--- src/rtl/pipe_hazard_ctrl_pkg.sv ---
// Shared definitions for the pipeline sequencing controller: FSM encodings,
// the hardwired-zero register index, drain depth and control-bundle constants.
package pipe_hazard_ctrl_pkg;

  typedef enum logic [1:0] {
    ST_IDLE = 2'd0,
    ST_RUN  = 2'd1,
    ST_HALT = 2'd2
  } state_e;

  localparam int unsigned X0_REG      = 0;
  localparam logic [1:0]  DRAIN_DEPTH = 2'd2;

  typedef struct packed {
    logic pc_write;
    logic ifid_write;
    logic ifid_flush;
    logic idex_bubble;
  } ctrl_t;

  // Stall and halt both freeze fetch and inject a bubble, exactly like IDLE.
  localparam ctrl_t CTRL_HOLD  = '{pc_write: 1'b0, ifid_write: 1'b0, ifid_flush: 1'b0, idex_bubble: 1'b1};
  localparam ctrl_t CTRL_FLUSH = '{pc_write: 1'b1, ifid_write: 1'b1, ifid_flush: 1'b1, idex_bubble: 1'b1};
  localparam ctrl_t CTRL_ISSUE = '{pc_write: 1'b1, ifid_write: 1'b1, ifid_flush: 1'b0, idex_bubble: 1'b0};

endpackage

--- src/rtl/pipe_hazard_ctrl_hazard_cmp.sv ---
// Source-operand check against the EX/MEM destination scoreboard; pure combinational.
// Reads of x0 never hit since x0 is hardwired to zero.
module pipe_hazard_ctrl_hazard_cmp
  import pipe_hazard_ctrl_pkg::*;
#(
  parameter int REG_ADDR_W = 5
) (
  input  logic [REG_ADDR_W-1:0] rs,
  input  logic                  rs_used,
  input  logic [REG_ADDR_W-1:0] ex_rd,
  input  logic                  ex_wr,
  input  logic [REG_ADDR_W-1:0] mem_rd,
  input  logic                  mem_wr,
  output logic                  hit
);

  logic ex_match;
  logic mem_match;

  assign ex_match  = ex_wr  && (rs == ex_rd);
  assign mem_match = mem_wr && (rs == mem_rd);
  assign hit       = rs_used && (rs != REG_ADDR_W'(X0_REG)) && (ex_match || mem_match);

endmodule

--- src/rtl/pipe_hazard_ctrl.sv ---
// Pipeline sequencing controller: RAW stall / branch squash / start-halt-drain.
// Optional perf counters enabled by PIPE_HAZARD_CTRL_PERF_CNT_EN.
module pipe_hazard_ctrl
  import pipe_hazard_ctrl_pkg::*;
#(
  parameter int REG_ADDR_W = 5,
  parameter int CNT_W      = 32
) (
  input  logic                  clk_i,
  input  logic                  rst_i,
  input  logic                  start_i,
  input  logic                  id_valid_i,
  input  logic [REG_ADDR_W-1:0] id_rs1_i,
  input  logic [REG_ADDR_W-1:0] id_rs2_i,
  input  logic                  id_rs1_used_i,
  input  logic                  id_rs2_used_i,
  input  logic [REG_ADDR_W-1:0] id_rd_i,
  input  logic                  id_reg_write_i,
  input  logic                  id_halt_i,
  input  logic                  ex_branch_taken_i,
  output logic                  pc_write_o,
  output logic                  ifid_write_o,
  output logic                  ifid_flush_o,
  output logic                  idex_bubble_o,
  output logic                  halted_o,
  output logic [CNT_W-1:0]      stall_cnt_o,
  output logic [CNT_W-1:0]      flush_cnt_o
);

  state_e                state;
  logic [1:0]            drain_cnt;
  logic [REG_ADDR_W-1:0] ex_rd;
  logic                  ex_wr;
  logic [REG_ADDR_W-1:0] mem_rd;
  logic                  mem_wr;

  logic  rs1_hit;
  logic  rs2_hit;
  logic  hazard;
  logic  take_halt;
  logic  take_issue;
  ctrl_t ctrl;

  pipe_hazard_ctrl_hazard_cmp #(.REG_ADDR_W(REG_ADDR_W)) u_cmp_rs1 (
    .rs      (id_rs1_i),
    .rs_used (id_rs1_used_i),
    .ex_rd   (ex_rd),
    .ex_wr   (ex_wr),
    .mem_rd  (mem_rd),
    .mem_wr  (mem_wr),
    .hit     (rs1_hit)
  );

  pipe_hazard_ctrl_hazard_cmp #(.REG_ADDR_W(REG_ADDR_W)) u_cmp_rs2 (
    .rs      (id_rs2_i),
    .rs_used (id_rs2_used_i),
    .ex_rd   (ex_rd),
    .ex_wr   (ex_wr),
    .mem_rd  (mem_rd),
    .mem_wr  (mem_wr),
    .hit     (rs2_hit)
  );

  assign hazard = id_valid_i && (rs1_hit || rs2_hit);

  // Branch squash outranks hazard, which outranks halt acceptance.
  always_comb begin
    ctrl       = CTRL_HOLD;
    take_halt  = 1'b0;
    take_issue = 1'b0;
    if (state == ST_RUN) begin
      if (ex_branch_taken_i) begin
        ctrl = CTRL_FLUSH;
      end else if (hazard) begin
        ctrl = CTRL_HOLD;
      end else if (id_valid_i && id_halt_i) begin
        ctrl      = CTRL_HOLD;
        take_halt = 1'b1;
      end else begin
        ctrl       = CTRL_ISSUE;
        take_issue = 1'b1;
      end
    end
  end

  assign pc_write_o    = ctrl.pc_write;
  assign ifid_write_o  = ctrl.ifid_write;
  assign ifid_flush_o  = ctrl.ifid_flush;
  assign idex_bubble_o = ctrl.idex_bubble;

  always_ff @(posedge clk_i or posedge rst_i) begin
    if (rst_i) begin
      state     <= ST_IDLE;
      drain_cnt <= 2'd0;
    end else begin
      case (state)
        ST_IDLE: begin
          if (start_i) state <= ST_RUN;
        end
        ST_RUN: begin
          if (take_halt) begin
            state     <= ST_HALT;
            drain_cnt <= DRAIN_DEPTH;
          end
        end
        ST_HALT: begin
          if (drain_cnt != 2'd0) drain_cnt <= drain_cnt - 2'd1;
        end
        default: state <= ST_IDLE;
      endcase
    end
  end

  // Only an issued instruction enters EX; every other cycle shifts in a bubble.
  always_ff @(posedge clk_i or posedge rst_i) begin
    if (rst_i) begin
      ex_rd  <= '0;
      ex_wr  <= 1'b0;
      mem_rd <= '0;
      mem_wr <= 1'b0;
    end else begin
      mem_rd <= ex_rd;
      mem_wr <= ex_wr;
      if (take_issue && id_valid_i) begin
        ex_rd <= id_rd_i;
        ex_wr <= id_reg_write_i && (id_rd_i != REG_ADDR_W'(X0_REG));
      end else begin
        ex_rd <= '0;
        ex_wr <= 1'b0;
      end
    end
  end

  assign halted_o = (state == ST_HALT) && !ex_wr && !mem_wr && (drain_cnt == 2'd0);

`ifdef PIPE_HAZARD_CTRL_PERF_CNT_EN
  logic             stall_evt;
  logic             flush_evt;
  logic [CNT_W-1:0] stall_cnt;
  logic [CNT_W-1:0] flush_cnt;

  assign stall_evt = (state == ST_RUN) && !ex_branch_taken_i && hazard;
  assign flush_evt = (state == ST_RUN) && ex_branch_taken_i;

  // Saturating: a pegged counter stays at all-ones rather than wrapping.
  always_ff @(posedge clk_i or posedge rst_i) begin
    if (rst_i) begin
      stall_cnt <= '0;
      flush_cnt <= '0;
    end else begin
      if (stall_evt && (stall_cnt != '1)) stall_cnt <= stall_cnt + CNT_W'(1);
      if (flush_evt && (flush_cnt != '1)) flush_cnt <= flush_cnt + CNT_W'(1);
    end
  end

  assign stall_cnt_o = stall_cnt;
  assign flush_cnt_o = flush_cnt;
`else
  assign stall_cnt_o = '0;
  assign flush_cnt_o = '0;
`endif

endmodule

--- config.mk ---
export PLATFORM = asap7
export DESIGN_NAME = pipe_hazard_ctrl
export DESIGN_NICKNAME = d
export VERILOG_FILES = /design/src/rtl/pipe_hazard_ctrl_pkg.sv /design/src/rtl/pipe_hazard_ctrl_hazard_cmp.sv /design/src/rtl/pipe_hazard_ctrl.sv
export SDC_FILE = /design/constraint.sdc
export NUM_CORES = 1
export LEC_CHECK = 0
export BUFFER_PORTS_ARGS = -buffer_cell BUFx2_ASAP7_75t_R
export CORE_UTILIZATION = 40
export CORNER = BC
export CTS_CLUSTER_DIAMETER = 5
export DETAILED_ROUTE_END_ITERATION = 10
export PLACE_DENSITY = 0.75
export SYNTH_ARGS = -nofsm -noshare
export SYNTH_HDL_FRONTEND = slang
export SYNTH_SLANG_ARGS = --single-unit
--- constraint.sdc ---
# times in ps, capacitances in fF
create_clock -name clk_i -period 610 [get_ports clk_i]
set_input_delay 122 -clock clk_i [delete_from_list [all_inputs] [get_ports clk_i]]
set_output_delay 122 -clock clk_i [all_outputs]
set_load 1 [all_outputs]
## Word-level counts from Yosys, hierarchy flattened

Cells that the tools add are included.

| storage, ports and cells | value |
|---|---|
| register bits | 16 |
| input bits | 24 |
| logic and storage cells | 65 |

| operators by class | value |
|---|---|
| $add $sub $neg | 1 |
| eq/ne operators | 9 |
| muxes and demuxes | 19 |
| bitwise gates (word level) | 1 |
| reduce and logical (&&, ||, !) cells | 29 |

Operator list:

| operator | number |
|---|---|
| 5-bit equality test | 4 |
| 4-bit two-way mux | 4 |
| 1-bit logical AND | 15 |
| 5-bit nonzero test | 3 |
| 1-bit two-way mux | 9 |
| 2-bit two-way mux | 3 |
| 2-bit inequality test (second input constant) | 3 |
| 2-bit case mux with 3 select lines | 1 |
| 3-bit AND reduction | 2 |
| 5-bit two-way mux | 1 |
| 2-bit zero test | 2 |
| 2-bit case mux with 2 select lines | 1 |
| 2-bit nonzero test | 2 |
| 1-bit logical OR | 3 |
| 2-bit by 1-bit equality test with 1-bit output (second input constant) | 1 |
| 2-bit equality test (second input constant) | 1 |
| 1-bit zero test | 2 |
| 2-bit by 1-bit subtractor with 2-bit output (second input constant) | 1 |
| 1-bit inverter | 1 |

## Depth between registers and ports, before layout

Gate-level depths: netlist of run 1.

| logic depth | value |
|---|---|
| word-level depth | 11 |
| gate-level depth with buffers | 6 |

## By module

Synthesis of run 1 repeated with hierarchy kept, for this count alone.

| unflattened totals | value |
|---|---|
| cell total of the unflattened synthesis | 167 |
| area, all modules | 19.712 µm² |

Modules (own cells, without submodules):

| module | instances | cells an instance | area an instance (µm²) |
|---|---|---|---|
| pipe_hazard_ctrl | 1 | 135 | 15.280 |
| pipe_hazard_ctrl_hazard_cmp | 2 | 16 | 2.216 |

## Least setup slack after synthesis of run 1

OpenSTA, ideal clock, no wires.

| timing | value |
|---|---|
| kind | input to output |
| from | input id_rs1_i[1] |
| to | output pc_write_o |
| arrival | 240.1 ps |
| slack | 247.9 ps |
| stages on the path | 6 |
| cell sequence | XOR2x2 -> AND4x1 -> AO32x1 -> AOI22x1 -> OA31x2 -> BUFx2 |

| between the ends | value |
|---|---|
| longest elaborated chain between the ends | 9 |

Ends and longest elaborated chain:

| item | RTL line | text |
|---|---|---|
| from (decl) | pipe_hazard_ctrl.sv:13 | `input logic [REG_ADDR_W-1:0] id_rs1_i,` |
| 5-bit equality test (on tied branches) | pipe_hazard_ctrl_hazard_cmp.sv:20, pipe_hazard_ctrl_hazard_cmp.sv:21 |  |
| 1-bit logical AND (on tied branches) | pipe_hazard_ctrl_hazard_cmp.sv:20, pipe_hazard_ctrl_hazard_cmp.sv:21 |  |
| 1-bit logical OR | pipe_hazard_ctrl_hazard_cmp.sv:22 | `assign hit = rs_used && (rs != REG_ADDR_W'(X0_REG)) && (ex_match \|\| mem_match);` |
| 1-bit logical AND * | pipe_hazard_ctrl_hazard_cmp.sv:22 |  |
| 1-bit logical OR * | pipe_hazard_ctrl.sv:64 | `assign hazard = id_valid_i && (rs1_hit \|\| rs2_hit);` |
| 1-bit logical AND * | pipe_hazard_ctrl.sv:64 |  |
| 4-bit two-way mux * | pipe_hazard_ctrl.sv:74 | `end else if (hazard) begin` |
| 4-bit two-way mux * | pipe_hazard_ctrl.sv:72 | `if (ex_branch_taken_i) begin` |
| 4-bit two-way mux * | pipe_hazard_ctrl.sv:71 | `if (state == ST_RUN) begin` |
| to (decl) | pipe_hazard_ctrl.sv:21 | `output logic pc_write_o,` |

Every way passes the cells marked *; elsewhere a longest branch is shown, timed or not.

## Worst setup path in the final report of run 1

| timing | value |
|---|---|
| from | input id_rs1_i[0] |
| to | output ifid_write_o |

| between the ends | value |
|---|---|
| longest elaborated chain between the ends | 9 |

Ends and longest elaborated chain:

| item | RTL line | text |
|---|---|---|
| 5-bit equality test (on tied branches) | pipe_hazard_ctrl_hazard_cmp.sv:20, pipe_hazard_ctrl_hazard_cmp.sv:21 |  |
| 1-bit logical AND (on tied branches) | pipe_hazard_ctrl_hazard_cmp.sv:20, pipe_hazard_ctrl_hazard_cmp.sv:21 |  |
| 1-bit logical OR | pipe_hazard_ctrl_hazard_cmp.sv:22 |  |
| 1-bit logical AND * | pipe_hazard_ctrl_hazard_cmp.sv:22 |  |
| 1-bit logical OR * | pipe_hazard_ctrl.sv:64 |  |
| 1-bit logical AND * | pipe_hazard_ctrl.sv:64 |  |
| 4-bit two-way mux * | pipe_hazard_ctrl.sv:74 |  |
| 4-bit two-way mux * | pipe_hazard_ctrl.sv:72 |  |
| 4-bit two-way mux * | pipe_hazard_ctrl.sv:71 |  |
| to (decl) | pipe_hazard_ctrl.sv:22 | `output logic ifid_write_o,` |

Marked as above.

==> load_flow_metrics.sql, run 1 <==
INSERT INTO impl_metrics (metric_group, metric, value, unit) VALUES
('sta', 'timing.slew.headroom', '69.55', '%'),
('sta', 'final_hold_violations', '0', ''),
('clock_network', 'ctsRootBufferMaster', 'BUFx2_ASAP7_75t_R', ''),
('floorplanning', 'initial_core_util', '41.04', '%'),
('place', 'place_hpwl', '310.1', 'um'),
('drt', 'detailedRoute.firstPassIterationCount', '2', ''),
('clock_network', 'cts_resized', '0', ''),
('synthesis', 'most_numerous_cell_in_the_yosys_netlist', 'BUFx2_ASAP7_75t_R', ''),
('setup_path', 'worst-path-max-fanout', '4', ''),
('synthesis', 'synthTopCellsByCount', 'BUFx2_ASAP7_75t_R (66), DFFASRHQNx1_ASAP7_75t_R (16), XOR2x2_ASAP7_75t_R (14)', ''),
('synthesis', 'synthTopCellsByArea', 'DFFASRHQNx1_ASAP7_75t_R (32%), BUFx2_ASAP7_75t_R (25%), XOR2x2_ASAP7_75t_R (12%)', ''),
('global_routing', 'grt_util_all_layers', '5.461', '%'),
('synthesis', 'synth-main-ff-cell', 'DFFASRHQNx1_ASAP7_75t_R', ''),
('synthesis', 'netlist_area', '19.00', 'um2'),
('drt', 'avgViaCountPerCell', '4.792', ''),
('clock_network', 'clock_sinks', '16', ''),
('sta', 'setup_tns', '0', 'ps'),
('place', 'place_congestion', '0.5029', ''),
('setup_path', 'critPathRequiredTime', '488', 'ps'),
('drt', 'routedWlPerCell', '1.364', 'um'),
('global_routing', 'global_route_wire_length_before_repair', '540', 'um'),
('clock_network', 'worstSkewPairLatency', '31', 'ps'),
('floorplanning', 'number_of_core_rows', '25', ''),
('min_path', 'min_path_type', 'reg -> reg', ''),
('floorplanning', 'ioPinCount', '93', ''),
('synthesis', 'asyncSetResetFlopFracSynth', '100.0', '%'),
('pwr', 'power.density_cell_area', '4288', 'nW/um2'),
('pwr', 'power_leakage', '8.969', 'nW'),
('clock_network', 'htree_num_levels', '1', ''),
('drt', 'postRouteAntennaNets', '0', ''),
('drt', 'wl', '341', 'um'),
('global_routing', 'grt_pass1_vias', '1337', ''),
('place', 'dp_cells', '247', ''),
('synthesis', 'synthDominantAreaCellType', 'DFFASRHQNx1_ASAP7_75t_R', ''),
('clock_network', 'cts_setup_buffers', '0', ''),
('clock_network', 'cts.path.max_buffers', '2', ''),
('sta', 'grt_setup_unrepaired', 'no', ''),
('synthesis', 'yosys.cell_types.count', '28', ''),
('sta', 'slew_viol_final', '0', ''),
('synthesis', 'synth_comb_area_leader', 'buffers and inverters', ''),
('finish', 'area_delta_synth_final', '12.20', '%'),
('sta', 'setup_viol', '0', ''),
('place', 'port_buffers', '28', ''),
('setup_path', 'setup.worst_path.end_class', 'primary output', ''),
('synthesis', 'synth_cells', '157', ''),
('drt', 'routed-via-count', '1198', ''),
('sta', 'fin_crit', '385.7', 'ps'),
('finish', 'post_layout_nonfiller_instances', '250', ''),
('drt', 'initial_drc_count', '22', ''),
('sta', 'fin_crit_sh', '63.23', '%'),
('synthesis', 'synth_top_area_share', '31.93', '%'),
('clock_network', 'hold_buffers', '0', ''),
('clock_network', 'cts_inserted_buffers', '3', ''),
('sta', 'fmax', '2.593', 'GHz'),
('sta', 'tightest_slew', '97.43', 'ps'),
('drt', 'drc_errors', '0', ''),
('synthesis', 'ys.warnings.count', '1', ''),
('finish', 'ant_diodes', '0', ''),
('floorplanning', 'design.core.area', '46.29', 'um2'),
('global_routing', 'grt-ovfl-total', '0', ''),
('run', 'timing.max_cap.violations', '0', ''),
('clock_network', 'clk_transition_reported_paths', '19', 'ps'),
('floorplanning', 'floorplan_die_width', '8.891', 'um'),
('pwr', 'worst_ir_drop_vdd', '0.001002', 'V'),
('sta', 'timing.clock.skew', '2.091', 'ps'),
('clock_network', 'cts_tree', 'done', ''),
('synthesis', 'synth-xor-area-share', '15.43', '%'),
('setup_path', 'timing.critical_path.arrival', '264', 'ps'),
('setup_path', 'crit_path_start_kind', 'input port', ''),
('synthesis', 'register_bit_count_reported_by_yosys', '16', ''),
('floorplanning', 'die-area', '79.05', 'um2'),
('synthesis', 'post_synth_fa_ha_maj_area_fraction', '0', '%'),
('finish', 'post_layout_net_count', '226', ''),
('floorplanning', 'dieHeight', '8.891', 'um'),
('finish', 'post_route_cells_drive_above_1_share', '29.00', '%'),
('synthesis', 'synth_seq_area_share', '31.93', '%'),
('setup_path', 'timing.setup.critical_path_class', 'in -> out', ''),
('run_status', 'outcome', 'completed', ''),
('global_routing', 'largest_net_degree_at_the_start_of_global_routing', '17', ''),
('synthesis', 'synth.avg_cell_area', '0.1210', 'um2'),
('synthesis', 'yosys.area_share.simple', '12.05', '%'),
('synthesis', 'synth_compound_area_share', '11.82', '%');
==> through the flow <==
| step | hold slack (ps) | cell area, um2 | setup slack (ps) | utilization, % | power, mW |
|---|---|---|---|---|---|
| after floorplan | 36.53 | 22.41 | 247.9 | - | 0.07410 |
| after global placement | 41.82 | 21.10 | 225.5 | 45.57 | 0.07336 |
| after detailed placement | 41.63 | 21.10 | 224.7 | 45.57 | 0.07372 |
| after CTS | 41.68 | 21.32 | 224.1 | 46.05 | 0.09158 |
| after global routing | 42.77 | 21.32 | 218.8 | 46.05 | 0.09524 |
| final | 41.79 | 21.32 | 224.3 | 46.05 | 0.09139 |
==> area by class of cell <==
| cell class | count | area, um2 |
|---|---|---|
| clock buffers | 3 | 0.2187 |
| well taps | 50 | 1.458 |
| tie cells | 80 | 3.499 |
| inverters | 13 | 0.5686 |
| fillers | 281 | 24.98 |
| multi-input cells | 60 | 7.465 |
| flip-flops and latches | 16 | 6.065 |
| repair buffers | 28 | 2.041 |
==> final timing paths <==
kind	slack [ps]	start	cells past startpoint	endpoint
max reg2reg	409	ex_rd[1]	5	drain_cnt[1]
min	42	ex_wr	1	mem_wr
min in group asynchronous	108	rst_i	2	state[1]
max in group asynchronous	483	rst_i	2	mem_rd[4]
min reg2reg	42	ex_wr	1	mem_wr
max	224	id_rs1_i[0]	7	ifid_write_o
==> cell usage in the layout, fill, tap and decap left out, types with 2 or more instances in the layout <==
master / instances
AOI21x1_ASAP7_75t_R: 3
DFFASRHQNx1_ASAP7_75t_R: 16
NOR2x1_ASAP7_75t_R: 2
AND2x2_ASAP7_75t_R: 2
NAND2x1_ASAP7_75t_R: 2
AND4x1_ASAP7_75t_R: 5
OR4x1_ASAP7_75t_R: 2
BUFx2_ASAP7_75t_R: 31
OAI21x1_ASAP7_75t_R: 2
INVx1_ASAP7_75t_R: 13
TIEHIx1_ASAP7_75t_R: 16
AND3x1_ASAP7_75t_R: 7
XOR2x2_ASAP7_75t_R: 14
OA21x2_ASAP7_75t_R: 5
XOR2x1_ASAP7_75t_R: 3
TIELOx1_ASAP7_75t_R: 64
AO32x1_ASAP7_75t_R: 2
==> sequential cells by signal, summed over array words and instances (netlist names) <==
signal and flops:
ex_wr 1, ex_rd 5, state 2, mem_wr 1, drain_cnt 2, mem_rd 5
==> power by group <==
group	internal, mW	switching (mW)	leakage (nW)
logic	0.0180	0.0177	7.15
registers	0.0332	0.00432	1.68
clock network	0.00671	0.0115	0.130
total	0.0579	0.0335	8.97
==> worst max-delay path, stage by stage <==
cell	delay, ps
BUFx2_ASAP7_75t_R	14
XOR2x2_ASAP7_75t_R	25
AND4x1_ASAP7_75t_R	21
AO32x1_ASAP7_75t_R	24
AOI22x1_ASAP7_75t_R	20
OA31x2_ASAP7_75t_R	21
BUFx2_ASAP7_75t_R	14
==> cell families (layout without fill, tap and decap cells) <==
| kind of cell | Yosys count | after routing |
|---|---|---|
| buffers and inverters | 79 | 44 |
| and+or+nand+nor | 24 | 24 |
| AOI/OAI and AO/OA | 18 | 18 |
| xor gates and xnor gates | 18 | 18 |
| DFF | 16 | 16 |
| other | 2 | 80 |
==> per-layer routing <==
metal  vias up  global-route usage [%]  routed length [um]
M1         449                       -                   -
M2         587                   9.408                 103
M3         111                   9.143                 136
M4          51                   4.281                  55
M5           0                   4.651                  45
M6           0                       0                   0
M7           -                       0                   0
(Power assumes the default switching activity.)
==> inputs of run 2 (changes only) <==
--- a/config.mk
+++ b/config.mk
@@ -5,12 +5,13 @@
 export SDC_FILE = /design/constraint.sdc
 export NUM_CORES = 1
 export LEC_CHECK = 0
+export ABC_AREA = 1
 export BUFFER_PORTS_ARGS = -buffer_cell BUFx2_ASAP7_75t_R
 export CORE_UTILIZATION = 40
 export CORNER = BC
 export CTS_CLUSTER_DIAMETER = 5
 export DETAILED_ROUTE_END_ITERATION = 10
-export PLACE_DENSITY = 0.75
+export PLACE_DENSITY = 0.73
 export SYNTH_ARGS = -nofsm -noshare
 export SYNTH_HDL_FRONTEND = slang
 export SYNTH_SLANG_ARGS = --single-unit
==> constraint.sdc (replaced) <==
# times in ps, capacitances in fF
create_clock -name clk_i -period 400 [get_ports clk_i]
set_input_delay 80 -clock clk_i [delete_from_list [all_inputs] [get_ports clk_i]]
set_output_delay 80 -clock clk_i [all_outputs]
set_load 1 [all_outputs]
==> load_flow_metrics.sql, run 2 <==
INSERT INTO impl_metrics (metric_group, metric, value, unit) VALUES
('drt', 'detailedRoute.firstPassIterationCount', '3', ''),
('synthesis', 'synth_cells', '182', ''),
('finish', 'post_layout_nonfiller_instances', '278', ''),
('finish', 'final_cell_area', '23.74', 'um2'),
('synthesis', 'synth-main-ff-cell', 'DFFASRHQNx1_ASAP7_75t_R', ''),
('sta', 'grt_setup_unrepaired', 'no', ''),
('clock_network', 'cts_setup_buffers', '0', ''),
('global_routing', 'largest_net_degree_at_the_start_of_global_routing', '17', ''),
('place', 'placed_cell_area', '23.34', 'um2'),
('finish', 'area_delta_synth_final', '11.66', '%'),
('clock_network', 'cts_tree', 'done', ''),
('setup_path', 'timing.setup.critical_path_class', 'in -> out', ''),
('drt', 'routedWlPerCell', '1.245', 'um'),
('setup_path', 'worst-path-max-fanout', '3', ''),
('sta', 'slew_viol_final', '0', ''),
('synthesis', 'ys.warnings.count', '1', ''),
('run', 'timing.max_cap.violations', '0', ''),
('place', 'place_congestion', '0.5394', ''),
('finish', 'layout_commonest_cell', 'TIELOx1_ASAP7_75t_R', ''),
('global_routing', 'global_route_wire_length_before_repair', '542', 'um'),
('clock_network', 'cts.path.max_buffers', '2', ''),
('clock_network', 'cts_inserted_buffers', '3', ''),
('floorplanning', 'initial_core_util', '41.85', '%'),
('synthesis', 'netlist_area', '21.26', 'um2'),
('drt', 'initial_drc_count', '15', ''),
('synthesis', 'synth_seq_area_share', '28.53', '%'),
('min_path', 'min_path_type', 'reg -> reg', ''),
('global_routing', 'grt_util_all_layers', '4.927', '%'),
('pwr', 'worst_ir_drop_vdd', '0.001514', 'V'),
('synthesis', 'synth_top_area_share', '28.53', '%'),
('drt', 'dr_wl_m3', '148', 'um'),
('min_path', 'min-delay-start', 'ex_wr', ''),
('setup_path', 'setup.worst_path.start', 'id_rs2_i[4]', ''),
('floorplanning', 'floorplan_die_width', '9.290', 'um'),
('drt', 'routed-via-count', '1258', ''),
('sta', 'tightest_slew', '93.77', 'ps'),
('finish', 'largest_registers', 'ex_rd (5), mem_rd (5)', ''),
('place', 'port_buffers', '28', ''),
('clock_network', 'htree_num_levels', '1', ''),
('sta', 'timing.clock.skew', '2.397', 'ps'),
('global_routing', 'grt-ovfl-total', '0', ''),
('pwr', 'power_leakage', '10.38', 'nW'),
('finish', 'area.sequential', '6.065', 'um2'),
('drt', 'avgViaCountPerCell', '4.525', ''),
('synthesis', 'asyncSetResetFlopFracSynth', '100.0', '%'),
('sta', 'fin_crit_sh', '72.94', '%'),
('clock_network', 'worstSkewPairLatency', '31', 'ps'),
('drt', 'drt-m2-wl', '113', 'um'),
('sta', 'setup_viol', '0', ''),
('setup_path', 'critPathRequiredTime', '320', 'ps'),
('finish', 'post_layout_net_count', '251', ''),
('floorplanning', 'ioPinCount', '93', ''),
('place', 'dp_cells', '274', ''),
('place', 'place_hpwl', '320.9', 'um'),
('floorplanning', 'number_of_core_rows', '26', ''),
('finish', 'ant_diodes', '0', ''),
('sta', 'fmax', '3.428', 'GHz'),
('sta', 'fin_crit', '291.7', 'ps'),
('floorplanning', 'design.core.area', '50.80', 'um2'),
('pwr', 'power', '0.2019', 'mW'),
('finish', 'post_route_cells_drive_above_1_share', '28.76', '%'),
('synthesis', 'most_numerous_cell_in_the_yosys_netlist', 'BUFx2_ASAP7_75t_R', ''),
('setup_path', 'critical_path.reg2reg.startpoint', 'ex_rd[4]', ''),
('global_routing', 'grt_pass1_vias', '1352', ''),
('finish', 'fill_cells', '311', ''),
('drt', 'wl', '346', 'um'),
('clock_network', 'hold_buffers', '0', ''),
('synthesis', 'register_bit_count_reported_by_yosys', '16', ''),
('run_status', 'outcome', 'completed', ''),
('drt', 'postRouteAntennaNets', '0', ''),
('floorplanning', 'die-area', '86.30', 'um2'),
('pwr', 'power.density_cell_area', '8505', 'nW/um2'),
('clock_network', 'clk_transition_reported_paths', '20', 'ps'),
('finish', 'most_frequent_cells_in_the_layout', 'TIELOx1_ASAP7_75t_R (64), BUFx2_ASAP7_75t_R (31), INVx1_ASAP7_75t_R (21), XOR2x2_ASAP7_75t_R (20)', ''),
('floorplanning', 'dieHeight', '9.290', 'um'),
('finish', 'multi_input_comb_area', '9.229', 'um2'),
('setup_path', 'setup.worst_path.end_class', 'primary output', ''),
('sta', 'final_hold_violations', '0', ''),
('clock_network', 'ctsRootBufferMaster', 'BUFx2_ASAP7_75t_R', ''),
('setup_path', 'timing.critical_path.arrival', '212', 'ps'),
('synthesis', 'synthDominantAreaCellType', 'DFFASRHQNx1_ASAP7_75t_R', ''),
('drt', 'm4_wire_len', '53', 'um'),
('clock_network', 'clock_sinks', '16', ''),
('sta', 'timing.slew.headroom', '70.70', '%'),
('drt', 'drc_errors', '0', ''),
('clock_network', 'cts_resized', '0', ''),
('setup_path', 'crit_path_start_kind', 'input port', ''),
('sta', 'setup_tns', '0', 'ps'),
('synthesis', 'synth.avg_cell_area', '0.1168', 'um2'),
('synthesis', 'yosys.cell_types.count', '25', ''),
('synthesis', 'synthTopCellsByArea', 'DFFASRHQNx1_ASAP7_75t_R (29%), BUFx2_ASAP7_75t_R (22%), XOR2x2_ASAP7_75t_R (15%)', ''),
('synthesis', 'synthTopCellsByCount', 'BUFx2_ASAP7_75t_R (65), INVx1_ASAP7_75t_R (21), XOR2x2_ASAP7_75t_R (20)', '');
-- run 2: changes by cell type after synthesis, moves of 4 or more --
cell,before,now
AND3x1_ASAP7_75t_R,7,3
AND4x1_ASAP7_75t_R,5,0
INVx1_ASAP7_75t_R,13,21
NAND2x1_ASAP7_75t_R,2,14
NOR2x2_ASAP7_75t_R,0,6
NOR3x1_ASAP7_75t_R,0,4
OAI21x1_ASAP7_75t_R,2,6
XOR2x2_ASAP7_75t_R,14,20
-- run 2: per-stage QoR --
stage               utilization (%)  hold WS (ps)  setup slack, ps
CTS                           46.73         38.91            107.7
floorplan                         -         39.04            126.1
detailed placement            45.95         40.69            107.8
global route                  46.73         39.73            100.8
global placement              45.95         40.66            108.7
finish                        46.73         38.56            108.3
-- run 2: power by group --
group	internal, mW	switching (mW)
combinational	0.0417	0.0535
sequential	0.0557	0.0116
clock	0.0213	0.0180
-- run 2: path summary, 6_finish.rpt --
kind	slack [ps]	cells after the start	to
max	108	9	ifid_write_o
min	39	1	mem_wr
max reg2reg	186	7	ex_rd[0]
min reg2reg	39	1	mem_wr
max in group asynchronous	317	2	mem_rd[4]
min in group asynchronous	65	2	state[0]
-- run 2: cell type report --
cell class	count	share of cell area (%)
clock buffers	4	1.658
inverters	22	4.177
multi-input cells	76	38.88
flip-flops and latches	16	25.55
well taps	52	6.388
tie cells	80	14.74
repair buffers	28	8.600
-- run 2: layer usage --
metal | up-vias | share of wire [%] | track usage [%]
M1 | 498 | - | -
M7 | - | 0 | 0
M5 | 0 | 9.0 | 3.328
M2 | 609 | 33 | 9.048
M4 | 47 | 15 | 3.329
M6 | 0 | 0 | 0
M3 | 104 | 43 | 8.795
-- run 2: kinds of logic after synthesis --
kind of cell	Yosys count	synth area share, %
buffers and inverters	88	27.64
AND/OR/NAND/NOR	42	21.33
XOR/XNOR	20	15.09
flip-flops	16	28.53
AO/OA/AOI/OAI	14	6.996
other	2	0.4115
-- run 2: critical path, cell delays in order --
cell and delay, ps:
BUFx2_ASAP7_75t_R 14, XOR2x2_ASAP7_75t_R 20, NAND2x1_ASAP7_75t_R 11, NOR3x1_ASAP7_75t_R 12, OAI21x1_ASAP7_75t_R 19, NAND2x2_ASAP7_75t_R 11, AO21x1_ASAP7_75t_R 21, OAI21x1_ASAP7_75t_R 7
BUFx2_ASAP7_75t_R 15
==> inputs of run 3 (changes only) <==
--- a/config.mk
+++ b/config.mk
@@ -5,13 +5,13 @@
 export SDC_FILE = /design/constraint.sdc
 export NUM_CORES = 1
 export LEC_CHECK = 0
-export ABC_AREA = 1
+export ABC_AREA = 0
 export BUFFER_PORTS_ARGS = -buffer_cell BUFx2_ASAP7_75t_R
 export CORE_UTILIZATION = 40
 export CORNER = BC
 export CTS_CLUSTER_DIAMETER = 5
 export DETAILED_ROUTE_END_ITERATION = 10
-export PLACE_DENSITY = 0.73
+export PLACE_DENSITY = 0.77
 export SYNTH_ARGS = -nofsm -noshare
 export SYNTH_HDL_FRONTEND = slang
 export SYNTH_SLANG_ARGS = --single-unit
==> constraint.sdc (replaced) <==
# times in ps, capacitances in fF
create_clock -name clk_i -period 250 [get_ports clk_i]
set_input_delay 50 -clock clk_i [delete_from_list [all_inputs] [get_ports clk_i]]
set_output_delay 50 -clock clk_i [all_outputs]
set_load 1 [all_outputs]
==> load_flow_metrics.sql, run 3 (synthesis gave the netlist of run 1 again) <==
INSERT INTO impl_metrics (metric_group, metric, value, unit) VALUES
('pwr', 'total_switching_power', '0.08122', 'mW'),
('setup_path', 'worst-path-max-fanout', '4', ''),
('floorplanning', 'initial_core_util', '41.04', '%'),
('drt', 'avgViaCountPerCell', '4.813', ''),
('floorplanning', 'ioPinCount', '93', ''),
('setup_path', 'crit-reg2reg-capture', 'ex_wr', ''),
('min_path', 'min-delay-start', 'id_rd_i[2]', ''),
('clock_network', 'worstSkewPairLatency', '31', 'ps'),
('sta', 'slew_viol_final', '0', ''),
('setup_path', 'timing.critical_path.arrival', '209', 'ps'),
('pwr', 'power.density_cell_area', '10400', 'nW/um2'),
('sta', 'fin_crit_sh', '103.4', '%'),
('setup_path', 'setup.worst_path.end_class', 'primary output', ''),
('finish', 'area_delta_synth_final', '13.35', '%'),
('pwr', 'clock_power_share', '19.6', '%'),
('finish', 'post_route_cells_drive_above_1_share', '29.70', '%'),
('setup_path', 'timing.setup.critical_path_class', 'reg -> out', ''),
('finish', 'largest_registers', 'ex_rd (5), mem_rd (5)', ''),
('global_routing', 'grt_pass1_vias', '1330', ''),
('pwr', 'power.share.combinational', '39.5', '%'),
('drt', 'initial_drc_count', '12', ''),
('sta', 'timing.slew.headroom', '69.96', '%'),
('drt', 'drt-m2-wl', '97', 'um'),
('pwr', 'netSwitchingFraction', '36.27', '%'),
('setup_path', 'reg2reg_setup_slack', '38', 'ps'),
('place', 'port_buffers', '28', ''),
('pwr', 'worst_ir_drop_vdd', '0.002513', 'V'),
('sta', 'final.setup.worst_slack', '-8.593', 'ps'),
('sta', 'timing.clock.skew', '2.081', 'ps'),
('sta', 'final_hold_violations', '0', ''),
('setup_path', 'critPathRequiredTime', '200', 'ps'),
('clock_network', 'cts_inserted_buffers', '3', ''),
('clock_network', 'htree_num_levels', '1', ''),
('floorplanning', 'design.core.area', '46.29', 'um2'),
('sta', 'fin_crit', '258.6', 'ps'),
('finish', 'post_layout_nonfiller_instances', '252', ''),
('sta', 'setup_viol', '2', ''),
('run', 'timing.max_cap.violations', '0', ''),
('setup_path', 'r2r.worst_path.cells', '6', ''),
('sta', 'grt_setup_unrepaired', 'yes', ''),
('drt', 'postRouteAntennaNets', '0', ''),
('global_routing', 'global_route_wire_length_before_repair', '505', 'um'),
('drt', 'routed.top_layer', 'M5', ''),
('global_routing', 'largest_net_degree_at_the_start_of_global_routing', '17', ''),
('drt', 'wl', '330', 'um'),
('setup_path', 'crit_path_start_kind', 'flip-flop', ''),
('clock_network', 'cts.path.max_buffers', '2', ''),
('drt', 'drc_errors', '0', ''),
('min_path', 'min_delay_path_depth', '2', ''),
('finish', 'most_frequent_cells_in_the_layout', 'TIELOx1_ASAP7_75t_R (64), BUFx2_ASAP7_75t_R (28), DFFASRHQNx1_ASAP7_75t_R (16), TIEHIx1_ASAP7_75t_R (16), XOR2x2_ASAP7_75t_R (14)', ''),
('global_routing', 'grt-ovfl-total', '0', ''),
('finish', 'post_layout_net_count', '228', ''),
('floorplanning', 'number_of_core_rows', '25', ''),
('place', 'place_hpwl', '303.3', 'um'),
('setup_path', 'critical_path.reg2reg.startpoint', 'ex_rd[1]', ''),
('clock_network', 'clk_transition_reported_paths', '19', 'ps'),
('pwr', 'cellInternalPower', '0.1427', 'mW'),
('clock_network', 'clock_sinks', '16', ''),
('sta', 'finalHoldWorstSlack', '26.05', 'ps'),
('floorplanning', 'floorplan_die_width', '8.891', 'um'),
('run_status', 'failed_checks', 'setup timing', ''),
('drt', 'routed-via-count', '1213', ''),
('min_path', 'min_path_type', 'in -> reg', ''),
('place', 'place_congestion', '0.4996', ''),
('finish', 'layout_commonest_cell', 'TIELOx1_ASAP7_75t_R', ''),
('floorplanning', 'die-area', '79.05', 'um2'),
('drt', 'dr_wl_m3', '131', 'um'),
('global_routing', 'grt_util_all_layers', '5.087', '%'),
('place', 'dp_cells', '247', ''),
('drt', 'm4_wire_len', '53', 'um'),
('pwr', 'power_leakage', '9.299', 'nW'),
('finish', 'fill_cells', '273', ''),
('sta', 'tightest_slew', '96.14', 'ps'),
('floorplanning', 'dieHeight', '8.891', 'um'),
('clock_network', 'ctsRootBufferMaster', 'BUFx2_ASAP7_75t_R', ''),
('drt', 'detailedRoute.firstPassIterationCount', '2', ''),
('sta', 'fmax', '3.867', 'GHz'),
('drt', 'routedWlPerCell', '1.310', 'um'),
('finish', 'ant_diodes', '0', ''),
('min_path', 'hold_end', 'ex_rd[2]', ''),
('pwr', 'power_frac_seq', '40.9', '%'),
('run_status', 'outcome', 'complete, but fails checks', ''),
('clock_network', 'cts_tree', 'done', '');
## run 3: cell count changes in the layout (fill, tap and decap cells not counted), sizes merged, moves of 4 or more
cell,delta
AND4,+6
NOR2,-7
NAND2,-13
OAI21,-4
INV,-9
AND3,+4
NOR3,-4
## run 3: repair_timing
item | CTS | global route
pin swaps | 5 | 0
hold endpoints to repair | 0 | 0
setup buffers | 2 | 0
resized for setup | 3 | 0
hold buffers | 0 | 0
setup endpoints to repair | 3 | 3
## run 3: per-stage QoR
| stage | utilization [%] | worst slack, ps | power [mW] | instance area (um2) | setup TNS, ps |
|---|---|---|---|---|---|
| 6_report | 46.52 | -8.593 | 0.2239 | 21.53 | -17.14 |
| 5_1_grt | 46.52 | -15.67 | 0.2328 | 21.53 | -37.92 |
| 4_1_cts | 46.52 | -9.151 | 0.2237 | 21.53 | -18.26 |
| 3_5_place_dp | 45.57 | 9.002 | 0.1798 | 21.10 | 0 |
| 3_3_place_gp | 45.57 | 10.35 | 0.1788 | 21.10 | 0 |
| 2_1_floorplan | - | 28.47 | 0.1808 | 22.41 | 0 |
## run 3: worst max-delay path by stage
stage	start	endpoint	slack [ps]	cells past startpoint
6_report	ex_rd[3]	pc_write_o	-9	6
5_1_grt	ex_rd[3]	ifid_write_o	-16	6
4_1_cts	ex_rd[3]	pc_write_o	-9	6
3_5_place_dp	id_rs1_i[0]	pc_write_o	9	7
3_3_place_gp	id_rs1_i[0]	ifid_write_o	10	7
2_1_floorplan	ex_rd[4]	pc_write_o	28	6
## run 3: area by class of cell
class | instances | area, um2 | area share, %
clock buffer | 3 | 0.2187 | 1.016
inverter | 13 | 0.5686 | 2.640
multi-input combinational | 60 | 7.465 | 34.66
sequential | 16 | 6.065 | 28.17
tap | 50 | 1.458 | 6.770
tie | 80 | 3.499 | 16.25
timing repair buffer | 30 | 2.260 | 10.49
## run 3: power by group through the flow
stage          clock, mW  combinational (mW)  sequential (mW)
2_1_floorplan          0              0.0887           0.0921
3_3_place_gp           0              0.0853           0.0935
3_5_place_dp           0              0.0860           0.0937
4_1_cts           0.0441              0.0878           0.0917
5_1_grt           0.0467              0.0934           0.0926
6_report          0.0438              0.0885           0.0916
## run 3: routing by layer
layer,up-vias,global-route usage [%]
M3,116,8.571
M5,0,4.707
M6,0,0
M7,-,0
M4,54,3.541
M1,453,-
M2,590,8.770
## run 3: critical path, stage by stage, from the launching register on
cell                     delay (ps)
DFFASRHQNx1_ASAP7_75t_R          54
XOR2x2_ASAP7_75t_R               29
AND4x1_ASAP7_75t_R               21
AO32x1_ASAP7_75t_R               22
AOI22x1_ASAP7_75t_R              15
OA31x2_ASAP7_75t_R               21
BUFx3_ASAP7_75t_R                13
